The PDK used here is IHP SG13G2 with a modified .lib file: the timing, capacitance and power values were changed, while the .lef, .gds and wire RC files are unchanged. All results below are for the modified .lib, and differ from what the original PDK gives.

<file path="config.mk">
export PLATFORM = ihp-sg13g2
export DESIGN_NAME = ram_fifo_ctrl
export DESIGN_NICKNAME = d
export VERILOG_FILES = /design/src/rtl/ram_fifo_ctrl_pkg.sv /design/src/rtl/ram_fifo_ctrl.sv
export SDC_FILE = /design/constraint.sdc
export NUM_CORES = 1
export LEC_CHECK = 0
export BUFFER_PORTS_ARGS = -buffer_cell sg13g2_buf_2
export CORE_MARGIN = 20
export CORE_UTILIZATION = 50
export DETAILED_ROUTE_END_ITERATION = 8
export LIB_FILES = /design/modified/sg13g2_stdcell_typ_1p20V_25C.lib
export MAX_ROUTING_LAYER = Metal4
export PLACE_DENSITY = 0.81
export SYNTH_ARGS = -nofsm -noshare
export SYNTH_HDL_FRONTEND = slang
export SYNTH_SLANG_ARGS = --single-unit
</file>
<file path="constraint.sdc">
create_clock -name clk -period 1.4 [get_ports clk]
set_input_delay 0.21 -clock clk [delete_from_list [all_inputs] [get_ports clk]]
set_output_delay 0.21 -clock clk [all_outputs]
set_load 0.03 [all_outputs]
</file>
<file path="src/rtl/ram_fifo_ctrl_pkg.sv">
// ram_fifo_ctrl_pkg: shared definitions for the RAM-backed FIFO controller.
//   - Default word and address widths for the 32x16 single-port RAM.
//   - Read-sequencer state encoding (ST_IDLE=1'b0, ST_RD_WAIT=1'b1).
package ram_fifo_ctrl_pkg;

    localparam int unsigned DEF_DATA_W = 16;
    localparam int unsigned DEF_ADDR_W = 5;

    // Read sequencer: IDLE may issue a read, RD_WAIT waits for the RAM's registered data.
    typedef enum logic {
        ST_IDLE    = 1'b0,
        ST_RD_WAIT = 1'b1
    } state_t;

endpackage

</file>
<file path="src/rtl/ram_fifo_ctrl.sv">
// ram_fifo_ctrl: turns a single-port RAM (registered read data) into a
// synchronous FIFO with valid/ready push and pop interfaces plus a one-entry
// output register holding the head word.
//
// Ports:
//   clk, rst                 rising-edge clock, synchronous active-high reset
//   push_valid/data/ready    producer side; push_ready is low while a read owns the RAM
//   pop_valid/data/ready     consumer side; pop_data is registered
//   count, full, empty       occupancy (RAM + in-flight read + output register)
//   ram_address/data_in/
//   ram_wrenable/rdenable    RAM control, at most one strobe per cycle
//   ram_data_out             RAM read data, valid the cycle after rdenable
//
// Optional build macro RAM_FIFO_STATS_EN adds:
//   overflow                 sticky flag, set by push_valid while full
//   max_count                peak value of count since reset
module ram_fifo_ctrl
    import ram_fifo_ctrl_pkg::*;
#(
    parameter int unsigned DATA_W = DEF_DATA_W,
    parameter int unsigned ADDR_W = DEF_ADDR_W
) (
    input  logic              clk,
    input  logic              rst,
    input  logic              push_valid,
    input  logic [DATA_W-1:0] push_data,
    output logic              push_ready,
    output logic              pop_valid,
    output logic [DATA_W-1:0] pop_data,
    input  logic              pop_ready,
    output logic [ADDR_W:0]   count,
    output logic              full,
    output logic              empty,
    output logic [ADDR_W-1:0] ram_address,
    output logic [DATA_W-1:0] ram_data_in,
    output logic              ram_wrenable,
    output logic              ram_rdenable,
    input  logic [DATA_W-1:0] ram_data_out
`ifdef RAM_FIFO_STATS_EN
    ,
    output logic              overflow,
    output logic [ADDR_W:0]   max_count
`endif
);

    localparam int unsigned DEPTH = 1 << ADDR_W;
    localparam int unsigned CNT_W = ADDR_W + 1;

    logic [ADDR_W-1:0] wr_ptr;
    logic [ADDR_W-1:0] rd_ptr;
    logic [CNT_W-1:0]  ram_cnt;
    logic              out_valid;
    logic [DATA_W-1:0] out_data;
    state_t            state;

    logic pop_fire;
    logic rd_issue;
    logic wr_fire;

    // Handshakes. A read is issued whenever the output register is free (or
    // being emptied this cycle) and the RAM holds data; it takes priority
    // over a write for the single RAM port.
    assign pop_fire   = out_valid & pop_ready;
    assign rd_issue   = !rst && (state == ST_IDLE) && (ram_cnt != '0) &&
                        (!out_valid || pop_fire);
    assign full       = (ram_cnt == CNT_W'(DEPTH));
    assign push_ready = !rst && !full && !rd_issue;
    assign wr_fire    = push_valid & push_ready;

    // Occupancy counts the word in flight from the RAM as well as the output register.
    assign count = ram_cnt + CNT_W'(state == ST_RD_WAIT) + CNT_W'(out_valid);
    assign empty = (count == '0);

    assign pop_valid = out_valid;
    assign pop_data  = out_data;

    // RAM port: read address wins when a read is issued; parked at 0 in reset.
    assign ram_wrenable = wr_fire;
    assign ram_rdenable = rd_issue;
    assign ram_data_in  = push_data;
    assign ram_address  = rst      ? '0     :
                          rd_issue ? rd_ptr : wr_ptr;

    // Pointers, RAM occupancy, read sequencer and output register.
    always_ff @(posedge clk) begin
        if (rst) begin
            wr_ptr    <= '0;
            rd_ptr    <= '0;
            ram_cnt   <= '0;
            out_valid <= 1'b0;
            out_data  <= '0;
            state     <= ST_IDLE;
        end else begin
            if (wr_fire) begin
                wr_ptr <= wr_ptr + ADDR_W'(1);
            end
            if (rd_issue) begin
                rd_ptr <= rd_ptr + ADDR_W'(1);
            end
            ram_cnt <= ram_cnt + CNT_W'(wr_fire) - CNT_W'(rd_issue);

            case (state)
                ST_IDLE: begin
                    if (rd_issue) begin
                        state <= ST_RD_WAIT;
                    end
                end
                ST_RD_WAIT: begin
                    state <= ST_IDLE;
                end
                default: begin
                    state <= ST_IDLE;
                end
            endcase

            // A refill landing on the same edge as a pop keeps the register valid.
            if (state == ST_RD_WAIT) begin
                out_valid <= 1'b1;
                out_data  <= ram_data_out;
            end else if (pop_fire) begin
                out_valid <= 1'b0;
            end
        end
    end

`ifdef RAM_FIFO_STATS_EN
    // Sticky overflow attempt flag and peak occupancy tracker.
    always_ff @(posedge clk) begin
        if (rst) begin
            overflow  <= 1'b0;
            max_count <= '0;
        end else begin
            if (push_valid && full) begin
                overflow <= 1'b1;
            end
            if (count > max_count) begin
                max_count <= count;
            end
        end
    end
`endif

endmodule

</file>
<file path="ihp-sg13g2_excerpts/config.mk">
# Some lines of ihp-sg13g2/config.mk
# A value set with ?= is a default, which the design's own settings replace.
export DONT_USE_CELLS += \
sg13g2_lgcp_1 \
sg13g2_sighold \
sg13g2_slgcp_1 \
sg13g2_dfrbp_2
export CORE_MARGIN ?= 17.5
export PLACE_DENSITY ?= 0.65
export MIN_ROUTING_LAYER    ?= Metal2
export MAX_ROUTING_LAYER    ?= Metal5
</file>
<file path="ihp-sg13g2_excerpts/tech.lef">
# Some lines of ihp-sg13g2/lef/sg13g2_tech.lef
LAYER Metal2
  TYPE ROUTING ;
  DIRECTION VERTICAL ;
  PITCH 0.48 ;
  WIDTH 0.20 ;
END Metal2
LAYER Metal3
  TYPE ROUTING ;
  DIRECTION HORIZONTAL ;
  PITCH 0.42 ;
  WIDTH 0.20 ;
END Metal3
LAYER Metal4
  TYPE ROUTING ;
  DIRECTION VERTICAL ;
  PITCH 0.48 ;
  WIDTH 0.20 ;
END Metal4
LAYER Metal5
  TYPE ROUTING ;
  DIRECTION HORIZONTAL ;
  PITCH 0.42 ;
  WIDTH 0.20 ;
END Metal5
# Some lines of ihp-sg13g2/lef/sg13g2_stdcell.lef
SITE CoreSite
  CLASS CORE ;
  SIZE 0.48 BY 3.78 ;
END CoreSite
</file>
<file path="ihp-sg13g2_excerpts/setRC.tcl">
# Some lines of ihp-sg13g2/setRC.tcl
# kohm/um and pF/um, for estimates until the routed wires are extracted.
set_layer_rc -layer Metal2 -resistance 2.53519E-03 -capacitance 1.69121E-04
set_layer_rc -layer Metal3 -resistance 1.54329E-03 -capacitance 1.82832E-04
set_layer_rc -layer Metal4 -resistance 6.31424E-04 -capacitance 1.66454E-04
set_layer_rc -layer Metal5 -resistance 6.84051E-04 -capacitance 8.57431E-05
set_wire_rc -signal -resistance 2.07259E-03 -capacitance 1.73072E-04
set_wire_rc -clock -resistance 2.48603E-03 -capacitance 1.44812E-04
</file>
<file path="ihp-sg13g2_excerpts/modified/cells.lib">
/* modified .lib (not the original values) */
/* Excerpt of the modified library that the flow read. Cells: for some kinds of gate, the type with
   the most total area after synthesis (run 1). It also covers part of the worst setup path after
   layout (run 1). Some of that path's arcs have their delay table, with only the index points near
   the path's slews and loads. Further tables are examples, with their first few index points only.
   Other cells, attributes and tables are omitted. */
/* /design/modified/sg13g2_stdcell_typ_1p20V_25C.lib (modified) */
library (sg13g2_stdcell_typ_1p20V_25C) {
  delay_model : table_lookup;
  capacitive_load_unit (1,pf);
  leakage_power_unit : "1pW";
  time_unit : "1ns";
  voltage_unit : "1V";
  nom_voltage : 1.2;
  power_lut_template (POWER_7x7ds1) {
    variable_1 : input_transition_time;
    variable_2 : total_output_net_capacitance;
  }
  lu_table_template (TIMING_DELAY_7x7ds1) {
    variable_1 : input_net_transition;
    variable_2 : total_output_net_capacitance;
  }
  power_lut_template (passive_POWER_7x1ds1) {
    variable_1 : input_transition_time;
  }
  cell (sg13g2_a21oi_1) {
    area : 9.072;
    cell_leakage_power : 201.48;
    pin (Y) {
      direction : "output";
      function : "!((A1*A2)+B1)";
      timing () {
        related_pin : "A1";
        timing_sense : negative_unate;
        timing_type : combinational;
        cell_rise (TIMING_DELAY_7x7ds1) {
          index_1 ("0.0186, 0.0966");
          index_2 ("0.001, 0.0234, 0.039");
          values ( \
            "0.0464411, 0.176916, 0.266049", \
            "0.0719213, 0.20905, 0.298603" \
          );
        }
      }
      internal_power () {
        related_pin : "B1";
        rise_power (POWER_7x7ds1) {
          index_1 ("0.0186, 0.0966");
          index_2 ("0.001, 0.0234, 0.039");
          values ( \
            "0.00216068, 0.00259179, 0.00255202", \
            "0.00210341, 0.00235201, 0.00239829" \
          );
        }
      }
    }
    pin (A1) {
      direction : "input";
      capacitance : 0.00295364;
    }
    pin (A2) {
      direction : "input";
      capacitance : 0.0029885;
    }
    pin (B1) {
      direction : "input";
      capacitance : 0.00282072;
    }
  }
  cell (sg13g2_and2_1) {
    area : 9.072;
    cell_leakage_power : 170.636;
    pin (X) {
      direction : "output";
      function : "(A*B)";
      timing () {
        related_pin : "A";
        timing_sense : positive_unate;
        timing_type : combinational;
        cell_rise (TIMING_DELAY_7x7ds1) {
          index_1 ("0.0186, 0.0966");
          index_2 ("0.001, 0.0234");
          values ( \
            "0.0576788, 0.117521", \
            "0.0856839, 0.146373" \
          );
        }
      }
    }
    pin (A) {
      direction : "input";
      capacitance : 0.00172894;
    }
    pin (B) {
      direction : "input";
      capacitance : 0.00172456;
    }
  }
  cell (sg13g2_buf_1) {
    area : 7.2576;
    cell_leakage_power : 298.959;
    pin (X) {
      direction : "output";
      function : "A";
      timing () {
        related_pin : "A";
        timing_sense : positive_unate;
        timing_type : combinational;
        cell_fall (TIMING_DELAY_7x7ds1) {
          index_1 ("0.0186, 0.0966");
          index_2 ("0.0234, 0.039");
          values ( \
            "0.0927863, 0.122786", \
            "0.122237, 0.152293" \
          );
        }
      }
    }
    pin (A) {
      direction : "input";
      capacitance : 0.00165227;
    }
  }
  cell (sg13g2_buf_2) {
    area : 9.072;
    pin (X) {
      direction : "output";
      function : "A";
      timing () {
        related_pin : "A";
        timing_sense : positive_unate;
        timing_type : combinational;
        cell_rise (TIMING_DELAY_7x7ds1) {
          index_1 ("0.0186, 0.0966");
          index_2 ("0.001, 0.0468, 0.078");
          values ( \
            "0.0482187, 0.108534, 0.146172", \
            "0.0804172, 0.141662, 0.179258" \
          );
        }
        cell_fall (TIMING_DELAY_7x7ds1) {
          index_1 ("0.0186, 0.0966");
          index_2 ("0.001, 0.0468, 0.078");
          values ( \
            "0.052501, 0.105408, 0.135627", \
            "0.0837027, 0.137728, 0.16802" \
          );
        }
      }
    }
    pin (A) {
      direction : "input";
      capacitance : 0.00191206;
    }
  }
  cell (sg13g2_dfrbpq_1) {
    area : 48.9888;
    cell_leakage_power : 663.671;
    pin (Q) {
      direction : "output";
      function : "IQ";
      timing () {
        related_pin : "CLK";
        timing_sense : non_unate;
        timing_type : rising_edge;
        cell_fall (TIMING_DELAY_7x7ds1) {
          index_1 ("0.0186, 0.0966");
          index_2 ("0.001, 0.0234, 0.039");
          values ( \
            "0.137314, 0.186115, 0.216921", \
            "0.170786, 0.219699, 0.250627" \
          );
        }
      }
    }
    pin (CLK) {
      direction : "input";
      capacitance : 0.00218805;
      internal_power () {
        rise_power (passive_POWER_7x1ds1) {
          index_1 ("0.0186, 0.0966, 0.174");
          values ( \
            "0.0086165, 0.00831519, 0.00833578" \
          );
        }
      }
    }
    pin (D) {
      direction : "input";
      capacitance : 0.0011215;
    }
    pin (RESET_B) {
      direction : "input";
      capacitance : 0.00401846;
    }
    ff (IQ,IQN) {
      clear : "RESET_B'";
      clocked_on : "CLK";
      next_state : "D";
    }
  }
  cell (sg13g2_inv_1) {
    area : 5.4432;
    cell_leakage_power : 115.296;
    pin (Y) {
      direction : "output";
      function : "!(A)";
      timing () {
        related_pin : "A";
        timing_sense : negative_unate;
        timing_type : combinational;
        cell_rise (TIMING_DELAY_7x7ds1) {
          index_1 ("0.0186, 0.0966");
          index_2 ("0.001, 0.0234, 0.039");
          values ( \
            "0.0222099, 0.0916887, 0.138388", \
            "0.0430201, 0.137569, 0.186129" \
          );
        }
      }
    }
    pin (A) {
      direction : "input";
      capacitance : 0.00243733;
    }
  }
  cell (sg13g2_mux2_1) {
    area : 18.144;
    cell_leakage_power : 317.777;
    pin (X) {
      direction : "output";
      function : "(!S*A0)+(S*A1)";
      timing () {
        related_pin : "A0";
        timing_sense : positive_unate;
        timing_type : combinational;
        cell_rise (TIMING_DELAY_7x7ds1) {
          index_1 ("0.0186, 0.0966");
          index_2 ("0.001, 0.0234, 0.039");
          values ( \
            "0.049768, 0.0942547, 0.122218", \
            "0.0721395, 0.116836, 0.14486" \
          );
        }
      }
    }
    pin (A0) {
      direction : "input";
      capacitance : 0.00269713;
    }
    pin (A1) {
      direction : "input";
      capacitance : 0.00279807;
    }
    pin (S) {
      direction : "input";
      capacitance : 0.0048988;
    }
  }
  cell (sg13g2_nand2_1) {
    area : 7.2576;
    cell_leakage_power : 138.93;
    pin (Y) {
      direction : "output";
      function : "!(A*B)";
      timing () {
        related_pin : "A";
        timing_sense : negative_unate;
        timing_type : combinational;
        cell_rise (TIMING_DELAY_7x7ds1) {
          index_1 ("0.0186, 0.0966, 0.174");
          index_2 ("0.001, 0.0234");
          values ( \
            "0.0147667, 0.0564592", \
            "0.0284086, 0.0841834", \
            "0.0352165, 0.10615" \
          );
        }
      }
      internal_power () {
        related_pin : "B";
        rise_power (POWER_7x7ds1) {
          index_1 ("0.0186, 0.0966, 0.174");
          index_2 ("0.001, 0.0234");
          values ( \
            "0.00209078, 0.00224892", \
            "0.00192727, 0.00210301", \
            "0.00205197, 0.00203692" \
          );
        }
      }
    }
    pin (A) {
      direction : "input";
      capacitance : 0.00291479;
    }
    pin (B) {
      direction : "input";
      capacitance : 0.0030079;
    }
  }
  cell (sg13g2_nor2_1) {
    area : 7.2576;
    cell_leakage_power : 154.238;
    pin (Y) {
      direction : "output";
      function : "!(A+B)";
    }
    pin (A) {
      direction : "input";
      capacitance : 0.00246295;
    }
    pin (B) {
      direction : "input";
      capacitance : 0.00236444;
    }
  }
  cell (sg13g2_nor3_2) {
    area : 16.3296;
    pin (Y) {
      direction : "output";
      function : "!(A+B+C)";
      timing () {
        related_pin : "B";
        timing_sense : negative_unate;
        timing_type : combinational;
        cell_rise (TIMING_DELAY_7x7ds1) {
          index_1 ("0.0186, 0.0966");
          index_2 ("0.001, 0.0468");
          values ( \
            "0.0737552, 0.30711", \
            "0.101738, 0.340276" \
          );
        }
      }
    }
    pin (A) {
      direction : "input";
      capacitance : 0.00466535;
    }
    pin (B) {
      direction : "input";
      capacitance : 0.00465896;
    }
    pin (C) {
      direction : "input";
      capacitance : 0.0045132;
    }
  }
  cell (sg13g2_nor4_2) {
    area : 21.7728;
    pin (Y) {
      direction : "output";
      function : "!(A+B+C+D)";
      timing () {
        related_pin : "D";
        timing_sense : negative_unate;
        timing_type : combinational;
        cell_fall (TIMING_DELAY_7x7ds1) {
          index_1 ("0.0186, 0.0966");
          index_2 ("0.001, 0.0468, 0.078");
          values ( \
            "0.0268823, 0.0868035, 0.126115", \
            "0.0539003, 0.140162, 0.18263" \
          );
        }
      }
    }
    pin (A) {
      direction : "input";
      capacitance : 0.00466469;
    }
    pin (B) {
      direction : "input";
      capacitance : 0.0046309;
    }
    pin (C) {
      direction : "input";
      capacitance : 0.00459437;
    }
    pin (D) {
      direction : "input";
      capacitance : 0.00448252;
    }
  }
  cell (sg13g2_o21ai_1) {
    area : 9.072;
    cell_leakage_power : 167.165;
    pin (Y) {
      direction : "output";
      function : "!((A1+A2)*B1)";
      timing () {
        related_pin : "A1";
        timing_sense : negative_unate;
        timing_type : combinational;
        cell_rise (TIMING_DELAY_7x7ds1) {
          index_1 ("0.0186, 0.0966, 0.174");
          index_2 ("0.001, 0.0234");
          values ( \
            "0.0688467, 0.230336", \
            "0.0982087, 0.263713", \
            "0.117301, 0.292278" \
          );
        }
      }
    }
    pin (A1) {
      direction : "input";
      capacitance : 0.00276467;
    }
    pin (A2) {
      direction : "input";
      capacitance : 0.00273929;
    }
    pin (B1) {
      direction : "input";
      capacitance : 0.0026319;
    }
  }
  cell (sg13g2_or3_1) {
    area : 12.7008;
    cell_leakage_power : 271.888;
    pin (X) {
      direction : "output";
      function : "(A+B+C)";
    }
    pin (A) {
      direction : "input";
      capacitance : 0.00181596;
    }
    pin (B) {
      direction : "input";
      capacitance : 0.00176934;
    }
    pin (C) {
      direction : "input";
      capacitance : 0.00168216;
    }
  }
  cell (sg13g2_or4_1) {
    area : 14.5152;
    pin (X) {
      direction : "output";
      function : "(A+B+C+D)";
      timing () {
        related_pin : "B";
        timing_sense : positive_unate;
        timing_type : combinational;
        cell_fall (TIMING_DELAY_7x7ds1) {
          index_1 ("0.0186, 0.0966");
          index_2 ("0.001, 0.0234, 0.039");
          values ( \
            "0.203084, 0.300449, 0.346634", \
            "0.232793, 0.330334, 0.376722" \
          );
        }
      }
    }
    pin (A) {
      direction : "input";
      capacitance : 0.00181149;
    }
    pin (B) {
      direction : "input";
      capacitance : 0.001748;
    }
    pin (C) {
      direction : "input";
      capacitance : 0.00172507;
    }
    pin (D) {
      direction : "input";
      capacitance : 0.0016676;
    }
  }
  cell (sg13g2_tiehi) {
    area : 7.2576;
    cell_leakage_power : 110.326;
    pin (L_HI) {
      direction : "output";
      function : "1";
    }
  }
  cell (sg13g2_xnor2_1) {
    area : 14.5152;
    cell_leakage_power : 268.778;
    pin (Y) {
      direction : "output";
      function : "!(A^B)";
      timing () {
        related_pin : "A";
        timing_sense : non_unate;
        timing_type : combinational;
        cell_rise (TIMING_DELAY_7x7ds1) {
          index_1 ("0.0186, 0.0966");
          index_2 ("0.001, 0.0234, 0.039");
          values ( \
            "0.0571159, 0.195736, 0.290164", \
            "0.0860347, 0.229512, 0.324323" \
          );
        }
      }
    }
    pin (A) {
      direction : "input";
      capacitance : 0.0047223;
    }
    pin (B) {
      direction : "input";
      capacitance : 0.00427418;
    }
  }
}
</file>
Results with the modified .lib:
======== After elaboration in Yosys (flattened, before gate mapping) ========
Index checks and enable logic that the tools add are counted.
cells by class
  equality and inequality tests ........... 1
  reduce and logical (&&, ||, !) cells .... 13
  mux-type cells .......................... 6
  add/subtract/negate cells ............... 6
  bitwise operators ....................... 3
operators with widths
  kind                                                            count
  6-bit by 1-bit adder with 6-bit output                          3
  5-bit by 1-bit adder with 5-bit output (second input constant)  2
  5-bit two-way mux                                               2
  6-bit == test (second input constant)                           1
  6-bit zero test                                                 1
  6-bit nonzero test                                              1
  6-bit by 1-bit subtractor with 6-bit output                     1
  1-bit logical AND                                               5
  1-bit zero test                                                 4
  1-bit two-way mux                                               3
  1-bit AND                                                       2
  1-bit one-hot mux with 2 select lines                           1
  2-bit nonzero test                                              1
  1-bit logical OR                                                1
  1-bit inverter                                                  1
word-level totals
  input bits .............................. 36
  output and inout port bits .............. 49
  bits in registers ....................... 34
  word-level logic and storage cells ...... 35

======== Logic depth before layout (Yosys ltp) ========
Gate-level depths: netlist (run 1).
  word-level depth ........................ 9
  gate-level depth with buffers ........... 8

======== Worst setup path after synthesis (run 1) ========
No wires, ideal clock.
  path type ............................... reg-to-output
  from .................................... register out_valid (netlist: pop_valid)
  to ...................................... output push_ready
  setup slack ............................. -63 ps
  data required time ...................... 1190 ps
  arrival ................................. 1253 ps
  cell stages (with the launch flop) ...... 7
  cell sequence ........................... dfrbpq_1 -> buf_1 -> nor2b_1 -> nor3_1 -> and2_1 -> buf_2 -> nor3_1
on the way
  word-level cells in the longest chain between the ends .. 5
  elaborated cells on any way between the ends .. 6
  those cells by class .................... bitwise: 1; reduce/logical: 5
RTL lines
  what                                          RTL line                                  text
  start: declaration                            ram_fifo_ctrl.sv:52                       logic out_valid;
  start signal: assignment                      ram_fifo_ctrl.sv:90                       out_valid <= 1'b0;
  start signal: assignment                      ram_fifo_ctrl.sv:118                      out_valid <= 1'b1;
  start signal: assignment                      ram_fifo_ctrl.sv:121                      out_valid <= 1'b0;
  1-bit AND or 1-bit zero test (tied branches)  ram_fifo_ctrl.sv:63, ram_fifo_ctrl.sv:65
  1-bit logical OR *                            ram_fifo_ctrl.sv:65                       (!out_valid || pop_fire);
  1-bit logical AND *                           ram_fifo_ctrl.sv:64                       assign rd_issue = !rst && (state == ST_IDLE) && (ram_cnt != '0) &&
  named net ram_rdenable                        ram_fifo_ctrl.sv:37                       output logic ram_rdenable,
  1-bit zero test *                             ram_fifo_ctrl.sv:67                       assign push_ready = !rst && !full && !rd_issue;
  1-bit logical AND *                           ram_fifo_ctrl.sv:67
  end: declaration                              ram_fifo_ctrl.sv:27                       output logic push_ready,
The timed path passes the listed nets; every way through them passes the cells marked *.

======== Worst setup path in the final report (run 1) ========
  from .................................... register ram_cnt[1]
  to ...................................... output ram_wrenable
on the way
  word-level cells in the longest chain between the ends .. 6
  elaborated cells on any way between the ends .. 9
  those cells by class .................... eq/ne: 1; bitwise: 1; reduce/logical: 7
RTL lines
  what                             RTL line              text
  start: declaration               ram_fifo_ctrl.sv:51   logic [CNT_W-1:0] ram_cnt;
  start signal: assignment         ram_fifo_ctrl.sv:100  ram_cnt <= ram_cnt + CNT_W'(wr_fire) - CNT_W'(rd_issue);
  6-bit nonzero test               ram_fifo_ctrl.sv:64
  1-bit logical AND (2 in series)  ram_fifo_ctrl.sv:64
  1-bit zero test                  ram_fifo_ctrl.sv:67
  1-bit logical AND *              ram_fifo_ctrl.sv:67
  1-bit AND *                      ram_fifo_ctrl.sv:68   assign wr_fire = push_valid & push_ready;
  end: declaration                 ram_fifo_ctrl.sv:36   output logic ram_wrenable,
Every way passes the cells marked *; elsewhere a longest branch is shown, timed or not.

======== The excerpt's cells in the synthesized netlist (run 1) ========
instances and area
  cell                           count  area (µm²)
  dfrbpq_1                       34     1665.6
  nand2_1                        47     341.1
  a21oi_1                        23     208.7
  buf_1                          26     188.7
  xnor2_1                        12     174.2
  nor2_1                         18     130.6
  mux2_1                         4      72.6
  o21ai_1                        8      72.6
  inv_1                          10     54.4
  and2_1                         5      45.4
  nor4_2                         2      43.5
  or3_1                          2      25.4
  buf_2                          2      18.1
  nor3_2                         1      16.3
  or4_1                          1      14.5
  tiehi                          1      7.3
  types not in the excerpt (15)  38     477.1
  all cells                      234    3556.1

======== Cell delays on the worst setup path of the routed design (run 1) ========
With extracted wires. A load is pins plus wire; the timer also models wire resistance, so a delay can differ from the table's value at that load.
start of the path
  path type ............................... reg-to-output
  clock arrival at the launching flip-flop .. 0.1709 ns
arc by arc
  cell      arc       edge in and out  wire delay to the input (ns)  input slew (ns)  load capacitance (pF)  cell delay (ns)  arrival at the output (ns)
  dfrbpq_1  CLK -> Q  rise -> fall     0.0000                        0.0310           0.0075                 0.1567           0.3276
  buf_1     A -> X    fall -> fall     0.0000                        0.0284           0.0335                 0.1156           0.4433
  or4_1     B -> X    fall -> fall     0.0003                        0.0938           0.0110                 0.2754           0.7189
  nor3_2    B -> Y    fall -> rise     0.0001                        0.0743           0.0039                 0.1089           0.8279
  buf_2     A -> X    rise -> rise     0.0000                        0.0800           0.0284                 0.1098           0.9377
  nor4_2    D -> Y    rise -> fall     0.0006                        0.0588           0.0087                 0.0530           0.9914
  buf_2     A -> X    fall -> fall     0.0002                        0.0781           0.0326                 0.1130           1.1045
at the end point
  arrival ................................. 1.1050 ns
  data required time ...................... 1.1900 ns
  setup slack ............................. 0.0850 ns

Results with the modified .lib:
==> results.sh, run 1 <==
export IMPL_core_sq_um=6670
export IMPL_swShare_pct=38.1
export IMPL_critPathTopFamily="simple AND/OR/NAND/NOR gates"
export IMPL_well_tap_count=0
export IMPL_vias=1743
export IMPL_antenna_found_initial=0
export IMPL_diodes=0
export IMPL_regToRegStartpoint="ram_cnt[1]"
export IMPL_end_kind="primary output"
export IMPL_cts_buffers=9
export IMPL_portBuffers=52
export IMPL_setup_viol=0
export IMPL_clock_fmax_mhz=760
export IMPL_wire_per_inst_microns=21.3
export IMPL_start_kind="flop"
export IMPL_leakagePower_nw=305
export IMPL_critPathBufInv=3
export IMPL_wl_metal4_microns=235
export IMPL_cts_tree="built"
export IMPL_cpPeakStageDelay_ns=0.28
export IMPL_power_internal_mw=1.82
export IMPL_vdd_drop_max_mv=8.76
export IMPL_layout_drive_gt1_share_pct=21.4
export IMPL_gp_congestion=0.654
export IMPL_status="finished clean"
export IMPL_criticalPathCategory="reg -> out"
export IMPL_drv_fanout=0
export IMPL_multiInputGateArea_sq_um=1530
export IMPL_drv_slew=0
export IMPL_postRouteWirelength_mm=6.96
export IMPL_hp_class="in -> reg"
export IMPL_wl_metal2_mm=3.87
export IMPL_num_io_pins=85
export IMPL_seqPwrFrac_pct=46.4
export IMPL_area_growth_pct=21.1
export IMPL_switching_power_mw=1.12
export IMPL_grt_pass1_wl_mm=11.0
export IMPL_globalRoute_totalOverflow=0
export IMPL_top_layer_used="Metal4"
export IMPL_grt_setup_unrepaired="false"
export IMPL_pwr_share_comb_pct=41.3
export IMPL_finish_net_count=359
export IMPL_tightest_slew_ns=0.230
export IMPL_syn_avg_cell_area_sq_um=15.2
export IMPL_cts_clk_slew_worst_paths_ns=0.03
export IMPL_ff_latch_area_sq_um=1670
export IMPL_fillerInstances=380
export IMPL_dpl_hpwl_mm=5.53
export IMPL_wl_metal3_mm=2.85
export IMPL_cts_path_max_buffers=2
export IMPL_whs_ns=0.175
export IMPL_hp_start="ram_data_out[0]"
export IMPL_ys_warn_count=1
export IMPL_min_to="pop_data[0]"
export IMPL_setup_ws_ns=0.0851
export IMPL_total_power_mw=2.94
export IMPL_worstHoldPathCells=3
export IMPL_grt_max_degree=9
export IMPL_regToRegSetupSlack_ns=0.13
export IMPL_path_cells="buf_1, or4_1, nor3_2, buf_2, nor4_2, buf_2"
export IMPL_ant_nets=0
export IMPL_first_global_vias=1803
export IMPL_maxCapViolations=0
export IMPL_avgViaCountPerCell=5.33
export IMPL_path_max_fanout=8
export IMPL_post_route_period_util_pct=93.9
export IMPL_rows=21
export IMPL_ys_ff_latch=34
export IMPL_dp_slack_ns=0.150
export IMPL_r2r_end="ram_cnt[0]"
export IMPL_clockRootBuffer="buf_4"
export IMPL_holdBufCountCts=0
export IMPL_clk_latency_ns=0.17
export IMPL_first_pass_iters=4
export IMPL_final_setup_tns_ns=0
export IMPL_grtUsageTotal_pct=8.90
export IMPL_cp_arrival_ns=1.10
export IMPL_dieArea_sq_um=15500
export IMPL_ys_types=31
export IMPL_clock_sinks=34
export IMPL_drc=0
export IMPL_period_minus_slack_ns=1.31
export IMPL_die_h_microns=124
export IMPL_crit_top_cell="buf_2"
export IMPL_start_util_pct=53.3
export IMPL_finClkSkew_ns=0.00241
export IMPL_cellPowerDensity_nw_per_um2=683
export IMPL_synth_area_sq_um=3560
export IMPL_pwr_share_clk_pct=12.3
export IMPL_netlist_instances=234
export IMPL_critPathRequiredTime_ns=1.19
export IMPL_die_w_microns=124
export IMPL_first_iter_violations=55
export IMPL_cts_htree_levels=3
export IMPL_critPathSlowestCell="or4_1"
export IMPL_relSlewSlack_pct=90.8
export IMPL_rr_worst_depth=8
export IMPL_hold_viol=0
export IMPL_seq_area_frac_synth_pct=46.8
## layout make-up
cell class / count / area share (%)
flip-flops and latches: 34 / 38.8
multi-input cells: 158 / 35.4
inverters: 10 / 1.26
clock buffers: 9 / 3.03
tie cells: 34 / 5.73
clock inverters: 6 / 0.758
repair buffers: 76 / 15.0
## worst register-to-register path, delay by kind of cell, from the launching register on
kind	cells	stage delay (ns)
flip-flops	1	0.16
buffers and inverters	3	0.34
AND/OR/NAND/NOR	5	0.68
## through the flow
step	area, sq um	instances	utilization [%]
after CTS	4260	322	63.9
after detailed placement	4090	306	61.4
after floorplan	3800	267	-
final	4310	327	64.6
after global routing	4310	327	64.6
after global placement	4090	306	61.4
## cell usage after synthesis
cell type	n	area share, %
a21oi_1	23	5.9
a221oi_1	1	0.41
a22oi_1	3	0.92
and2_1	5	1.3
and3_1	1	0.36
buf_1	26	5.3
buf_16	2	2.6
buf_2	2	0.51
buf_4	1	0.41
dfrbpq_1	34	47
inv_1	10	1.5
mux2_1	4	2.0
nand2_1	47	9.6
nand2b_1	2	0.51
nand3_1	8	2.0
nand3b_1	1	0.36
nand4_1	3	0.92
nor2_1	18	3.7
nor2b_1	1	0.26
nor3_1	5	1.3
nor3_2	1	0.46
nor4_1	4	1.2
nor4_2	2	1.2
o21ai_1	8	2.0
or2_1	1	0.26
or2_2	1	0.31
or3_1	2	0.71
or4_1	1	0.41
tiehi	1	0.20
xnor2_1	12	4.9
xor2_1	4	1.6
## layer usage
metal	track usage, %	vias up
Metal1	-	927
Metal2	17.3	760
Metal3	9.16	56
Metal4	0.121	0
Metal5	-	-
## cell usage in the layout, fill, tap and decap left out, drive strengths merged, types with 5 or more instances in the layout
cell,n
buf,85
xnor2,12
nor2,18
nor4,6
nor3,6
and2,5
o21ai,8
nand3,8
inv,16
nand2,47
a21oi,23
tiehi,34
dfrbpq,34
## worst max path at each step
stage	startpoint	to	slack [ns]	depth (start not counted)
6_report	ram_cnt[1]	ram_wrenable	0.09	6
5_1_grt	ram_cnt[2]	ram_address[4]	0.003	6
4_1_cts	ram_cnt[1]	ram_wrenable	0.05	5
3_5_place_dp	ram_cnt[2]	ram_cnt[0]	0.15	5
3_3_place_gp	ram_cnt[2]	ram_wrenable	0.21	4
2_1_floorplan	pop_valid	ram_address[3]	0.02	6
## what timing repair did
item / 4_1_cts / 5_1_grt
gates cloned: 0 / 0
setup buffers: 1 / 5
endpoints found under the setup margin: 1 / 4
pin swaps: 1 / 4
resized for setup: 0 / 3
## registers in the layout, summed over array words and instances, names as in the netlist
name and cells:
pop_data 16, ram_cnt 6, rd_ptr 5, wr_ptr 5, pop_valid 1, state 1
## logic make-up after synthesis
logic type             share of synthesized area (%)
other                                          0.204
AND/OR/NAND/NOR                                 24.8
XOR/XNOR                                        6.53
AO/OA/AOI/OAI                                   9.23
buffers and inverters                           10.3
multiplexers                                    2.04
flip-flops                                      46.8
## power groups by stage
stage	clock [mW]	combinational, mW	sequential, mW
after global placement	0	1.16	1.36
after CTS	0.381	1.19	1.36
after global routing	0.424	1.34	1.39
after floorplan	0	0.863	1.43
final	0.362	1.21	1.37
after detailed placement	0	1.19	1.37
Power figures use the tool's default switching activity.
==> run 2: changes to the inputs <==
--- a/config.mk
+++ b/config.mk
@@ -7,11 +7,11 @@
 export LEC_CHECK = 0
 export BUFFER_PORTS_ARGS = -buffer_cell sg13g2_buf_2
 export CORE_MARGIN = 20
-export CORE_UTILIZATION = 50
+export CORE_UTILIZATION = 42
 export DETAILED_ROUTE_END_ITERATION = 8
 export LIB_FILES = /design/modified/sg13g2_stdcell_typ_1p20V_25C.lib
 export MAX_ROUTING_LAYER = Metal4
-export PLACE_DENSITY = 0.81
+export PLACE_DENSITY = 0.7
 export SYNTH_ARGS = -nofsm -noshare
 export SYNTH_HDL_FRONTEND = slang
 export SYNTH_SLANG_ARGS = --single-unit
Results with the modified .lib:
==> run 2 against run 1 <==
  * Power grew 0.48%
  * Via count shrank 3.7%
  * Setup slack lost 0.0046 ns
  * Non-clock buffer count grew 3
  * Worst hold slack lost 0.0021 ns
  * Clock power grew 1%
  * Critical path depth is the same
  * Clock skew grew 0.0043 ns
  * Combinational power is essentially flat
==> results.sh, run 2 (synthesis gave the netlist of run 1 again) <==
export IMPL_cts_path_max_buffers=2
export IMPL_metal2_usage_pct=15.2
export IMPL_hp_class="in -> reg"
export IMPL_vias=1678
export IMPL_use_metal3_pct=7.93
export IMPL_placed_area_sq_um=4100
export IMPL_postRouteWirelength_mm=7.09
export IMPL_clk_latency_ns=0.18
export IMPL_rows=23
export IMPL_rr_worst_depth=8
export IMPL_drv_slew=0
export IMPL_area_growth_pct=21.8
export IMPL_setup_viol=0
export IMPL_dpl_hpwl_mm=5.53
export IMPL_core_sq_um=7970
export IMPL_holdBufCountCts=0
export IMPL_ant_nets=0
export IMPL_grt_max_degree=9
export IMPL_grt_use_metal4_pct=0.243
export IMPL_wire_per_inst_microns=21.5
export IMPL_cts_buffers=9
export IMPL_finClkSkew_ns=0.00667
export IMPL_drc=0
export IMPL_regToRegStartpoint="ram_cnt[1]"
export IMPL_fin_cells=330
export IMPL_cellPowerDensity_nw_per_um2=683
export IMPL_total_power_mw=2.96
export IMPL_die_h_microns=132
export IMPL_r2r_end="ram_cnt[0]"
export IMPL_drv_fanout=0
export IMPL_finish_net_count=362
export IMPL_hold_viol=0
export IMPL_place_inst=307
export IMPL_tightest_slew_ns=0.215
export IMPL_maxCapViolations=0
export IMPL_start_util_pct=44.6
export IMPL_clock_sinks=34
export IMPL_die_w_microns=132
export IMPL_layout_drive_gt1_share_pct=21.8
export IMPL_top_usage_layer="Metal2"
export IMPL_largest_reg_flops=16
export IMPL_grt_pass1_wl_mm=10.7
export IMPL_final_setup_tns_ns=0
export IMPL_vdd_drop_max_mv=4.59
export IMPL_antenna_found_initial=0
export IMPL_num_io_pins=85
export IMPL_leakagePower_nw=453
export IMPL_avgViaCountPerCell=5.08
export IMPL_well_tap_count=0
export IMPL_cts_htree_levels=3
export IMPL_globalRoute_totalOverflow=0
export IMPL_critPathRequiredTime_ns=1.19
export IMPL_diodes=0
export IMPL_end_kind="primary output"
export IMPL_clock_fmax_mhz=758
export IMPL_grt_setup_unrepaired="false"
export IMPL_grtUsageTotal_pct=7.81
export IMPL_cts_tree="built"
export IMPL_criticalPathCategory="reg -> out"
export IMPL_gp_congestion=0.602
export IMPL_final_common_cell="buf_2"
export IMPL_first_iter_violations=64
export IMPL_status="finished clean"
export IMPL_relSlewSlack_pct=91.4
export IMPL_cts_clk_slew_worst_paths_ns=0.03
export IMPL_mostFrequentLayoutCells="buf_2, nand2_1, tiehi"
export IMPL_dieArea_sq_um=17400
export IMPL_cp_arrival_ns=1.11
export IMPL_dp_slack_ns=0.142
export IMPL_clockRootBuffer="buf_4"
export IMPL_setup_ws_ns=0.0804
export IMPL_period_minus_slack_ns=1.32
export IMPL_first_pass_iters=4
export IMPL_regToRegSetupSlack_ns=0.16
export IMPL_first_global_vias=1677
export IMPL_critPathLaunch="ram_cnt[1]"
export IMPL_fin_area_sq_um=4330
export IMPL_crit_end="ram_wrenable"
export IMPL_portBuffers=52
export IMPL_post_route_period_util_pct=94.3
export IMPL_path_max_fanout=8
export IMPL_start_kind="flop"
==> run 2: cell types whose count changed in the layout (fill, tap and decap cells not counted), sizes merged <==
cell,before,now
buf,85,88
==> run 2: final cells by class <==
class | count | area [sq um]
Clock buffer | 9 | 131
Clock inverter | 6 | 32.7
Fill cell | 488 | 3640
Inverter | 10 | 54.4
Multi-Input combinational cell | 158 | 1530
Sequential cell | 34 | 1670
Tie cell | 34 | 247
Timing Repair Buffer | 79 | 673
==> run 2: layer usage <==
layer / vias up / part of all wire (%) / wire [microns]
Metal2: 712 / 57 / 4050
Metal4: 0 / 1.6 / 116
Metal1: 936 / - / -
Metal5: - / 0 / 0
Metal3: 30 / 41 / 2920
==> run 2: what timing repair did <==
item,CTS,global route
setup endpoints to repair,1,6
setup buffers,1,7
gates cloned,0,0
pin swaps,1,3
resized for setup,0,4
==> run 2: report_power, final <==
group	switching [mW]	internal, mW	total, mW
combinational	0.808	0.416	1.22
sequential	0.106	1.26	1.37
clock	0.211	0.156	0.367
total	1.12	1.83	2.96
==> run 2: worst min-delay path by stage <==
| stage | slack [ns] | cells after the start | to | start |
|---|---|---|---|---|
| after floorplan | 0.24 | 2 | rd_ptr[1] | rd_ptr[1] |
| final | 0.17 | 3 | pop_data[0] | ram_data_out[0] |
| after CTS | 0.17 | 3 | pop_data[6] | ram_data_out[6] |
| after detailed placement | 0.25 | 2 | pop_data[10] | pop_data[10] |
| after global placement | 0.25 | 2 | pop_data[6] | pop_data[6] |
| after global routing | 0.16 | 3 | pop_data[7] | ram_data_out[7] |
==> run 2: critical path, stage by stage (launching register included) <==
cell and delay, ns:
dfrbpq_1 0.16, buf_1 0.12, or4_1 0.27, nor3_2 0.11, buf_2 0.11, nor4_2 0.05, buf_2 0.11
==> run 2: per-stage QoR <==
step	hold slack, ns	util (%)
floorplan	0.239	-
global placement	0.246	51.4
detailed placement	0.250	51.4
CTS	0.168	53.6
global route	0.157	54.4
finish	0.173	54.4
==> run 3: changes to the inputs <==
--- a/config.mk
+++ b/config.mk
@@ -5,13 +5,14 @@
 export SDC_FILE = /design/constraint.sdc
 export NUM_CORES = 1
 export LEC_CHECK = 0
+export ABC_AREA = 1
 export BUFFER_PORTS_ARGS = -buffer_cell sg13g2_buf_2
 export CORE_MARGIN = 20
 export CORE_UTILIZATION = 42
 export DETAILED_ROUTE_END_ITERATION = 8
 export LIB_FILES = /design/modified/sg13g2_stdcell_typ_1p20V_25C.lib
 export MAX_ROUTING_LAYER = Metal4
-export PLACE_DENSITY = 0.7
+export PLACE_DENSITY = 0.69
 export SYNTH_ARGS = -nofsm -noshare
 export SYNTH_HDL_FRONTEND = slang
 export SYNTH_SLANG_ARGS = --single-unit
Results with the modified .lib:
==> run 3 against run 2 <==
  * Maximum frequency is 3.9% higher
  * Worst hold slack improved by 0.034 ns
  * Synthesized cell count increased by 24%
  * First-iteration DRC count is 23% lower
  * Power is 11% higher
  * Critical path depth rose by 3
  * Sequential share of layout area fell by 2.0 points
  * Setup slack better by 0.049 ns
  * Synthesized area increased by 6.6%
  * Non-clock buffer count decreased by 12
  * Cell count rose by 15%
  * Via count up 5.3%
==> results.sh, run 3 <==
export IMPL_dpl_hpwl_mm=5.31
export IMPL_clock_sinks=34
export IMPL_clk_latency_ns=0.17
export IMPL_layout_drive_gt1_share_pct=19.9
export IMPL_multiInputGateArea_sq_um=1520
export IMPL_hold_viol=0
export IMPL_holdBufCountCts=0
export IMPL_tightest_slew_ns=0.194
export IMPL_vias=1767
export IMPL_setup_viol=0
export IMPL_cts_buffers=9
export IMPL_antenna_found_initial=0
export IMPL_cts_tree="built"
export IMPL_period_minus_slack_ns=1.27
export IMPL_critPathRequiredTime_ns=1.19
export IMPL_status="finished clean"
export IMPL_grt_max_degree=9
export IMPL_netlist_instances=291
export IMPL_well_tap_count=0
export IMPL_core_sq_um=8580
export IMPL_mostFrequentLayoutCells="inv_1, buf_2, nand2_1"
export IMPL_relSlewSlack_pct=92.3
export IMPL_ff_latch_area_sq_um=1670
export IMPL_fillerInstances=524
export IMPL_start_kind="flop"
export IMPL_ys_types=22
export IMPL_gp_congestion=0.608
export IMPL_ys_top_cells_by_area="dfrbpq_1, nand2b_1, nand3_1"
export IMPL_place_inst=363
export IMPL_cellPowerDensity_nw_per_um2=722
export IMPL_first_pass_iters=4
export IMPL_seq_area_frac_synth_pct=43.9
export IMPL_grtUsageTotal_pct=7.40
export IMPL_criticalPathCategory="reg -> out"
export IMPL_finClkSkew_ns=0.00425
export IMPL_final_common_cell="inv_1"
export IMPL_drv_slew=0
export IMPL_fin_cells=381
export IMPL_die_h_microns=135
export IMPL_cts_resized=0
export IMPL_final_setup_tns_ns=0
export IMPL_grt_pass1_wl_mm=10.6
export IMPL_vdd_drop_max_mv=6.56
export IMPL_synth_ff_type="dfrbpq_1"
export IMPL_path_max_fanout=6
export IMPL_cts_htree_levels=3
export IMPL_hp_class="in -> reg"
export IMPL_portBuffers=52
export IMPL_cts_clk_slew_worst_paths_ns=0.03
export IMPL_synth_top_area_share_pct=43.9
export IMPL_synthTopCellsByCount="inv_1, nand2_1, nand2b_1, nand3_1, dfrbpq_1"
export IMPL_maxCapViolations=0
export IMPL_leakagePower_nw=506
export IMPL_grt_setup_unrepaired="false"
export IMPL_ys_warn_count=1
export IMPL_postRouteWirelength_mm=6.66
export IMPL_ant_nets=0
export IMPL_end_kind="primary output"
export IMPL_synth_area_sq_um=3790
export IMPL_diodes=0
export IMPL_ys_ff_latch=34
export IMPL_clock_fmax_mhz=787
export IMPL_clockRootBuffer="buf_4"
export IMPL_avgViaCountPerCell=4.64
export IMPL_drv_fanout=0
export IMPL_dieArea_sq_um=18200
export IMPL_wire_per_inst_microns=17.5
export IMPL_first_iter_violations=49
export IMPL_globalRoute_totalOverflow=0
export IMPL_area_growth_pct=20.3
export IMPL_drc=0
export IMPL_cp_arrival_ns=1.06
export IMPL_post_route_period_util_pct=90.8
export IMPL_rows=24
export IMPL_die_w_microns=135
export IMPL_num_io_pins=85
export IMPL_synth_top_area_cell="dfrbpq_1"
export IMPL_first_global_vias=1807
export IMPL_cts_path_max_buffers=2
export IMPL_start_util_pct=44.2
export IMPL_largest_reg_flops=16
export IMPL_syn_avg_cell_area_sq_um=13.0
export IMPL_yosysMostFrequentCell="inv_1"
export IMPL_finish_net_count=413
## run 3: cell types whose count changed in the layout (fill, tap and decap cells not counted), moves of 5 or more
cell | before | now
inv_1 | 16 | 69
nand2b_1 | 2 | 41
nand3_1 | 8 | 41
a21oi_1 | 23 | 0
nor2_1 | 18 | 1
buf_1 | 24 | 14
nand2_2 | 0 | 5
## run 3: path summary, 6_finish.rpt
path | slack, ns | end | depth (start not counted) | start
worst min register to register | 0.27 | pop_data[1] | 3 | pop_data[1]
worst max-delay path | 0.13 | empty | 9 | ram_cnt[0]
worst max register to register | 0.37 | wr_ptr[2] | 14 | ram_cnt[4]
worst min-delay path | 0.21 | pop_data[13] | 4 | ram_data_out[13]
## run 3: cell type report
type / count / area share [%]
flip-flops and latches: 34 / 36.5
multi-input cells: 164 / 33.4
tie cells: 34 / 5.41
clock buffers: 9 / 2.86
repair buffers: 67 / 12.8
inverters: 67 / 8.31
clock inverters: 6 / 0.716
## run 3: timing repair
item                       CTS  global route
setup endpoints to repair    0             1
setup buffers                0             3
hold endpoints to repair     0             0
## run 3: stage by stage
step                      utilization [%]  setup slack (ns)  power, mW  hold WS (ns)  instance area [sq um]
final                                53.2             0.129       3.29         0.206                   4560
after global routing                 53.2           0.00541       3.59         0.192                   4560
after CTS                            52.9            0.0628       3.34         0.197                   4540
after detailed placement             51.0             0.261       2.96         0.265                   4380
after global placement               51.0             0.297       2.94         0.264                   4380
after floorplan                         -             0.281       2.61         0.265                   4030
## run 3: kinds of logic (layout without fill, tap and decap cells)
| logic type | count (synthesis) | count (layout) | synth area share [%] |
|---|---|---|---|
| xor gates and xnor gates | 10 | 10 | 3.83 |
| buffers and inverters | 92 | 149 | 15.7 |
| DFF | 34 | 34 | 43.9 |
| other | 1 | 34 | 0.191 |
| AOI/OAI and AO/OA | 10 | 10 | 2.68 |
| and+or+nand+nor | 142 | 142 | 32.7 |
| muxes | 2 | 2 | 0.957 |
## run 3: worst max-delay path, stage by stage (launching register included)
cell	delay, ns
dfrbpq_1	0.21
xor2_1	0.15
nand2_1	0.05
o21ai_1	0.07
nand3_1	0.13
nand2b_1	0.07
nand2_1	0.03
nand4_1	0.06
inv_1	0.04
buf_2	0.09
## run 3: per-layer routing
layer   vias up  routed length (microns)  share of wire (%)  GRT usage (%)
Metal1     1021                        -                  -              -
Metal2      726                     3780                 57           14.0
Metal3       20                     2790                 42           7.89
Metal4        0                       83                1.2          0.105
Metal5        -                        0                  0              -
## run 3: power by group
group,internal [mW],switching (mW)
sequential,1.32,0.120
clock,0.156,0.196
combinational,0.531,0.973
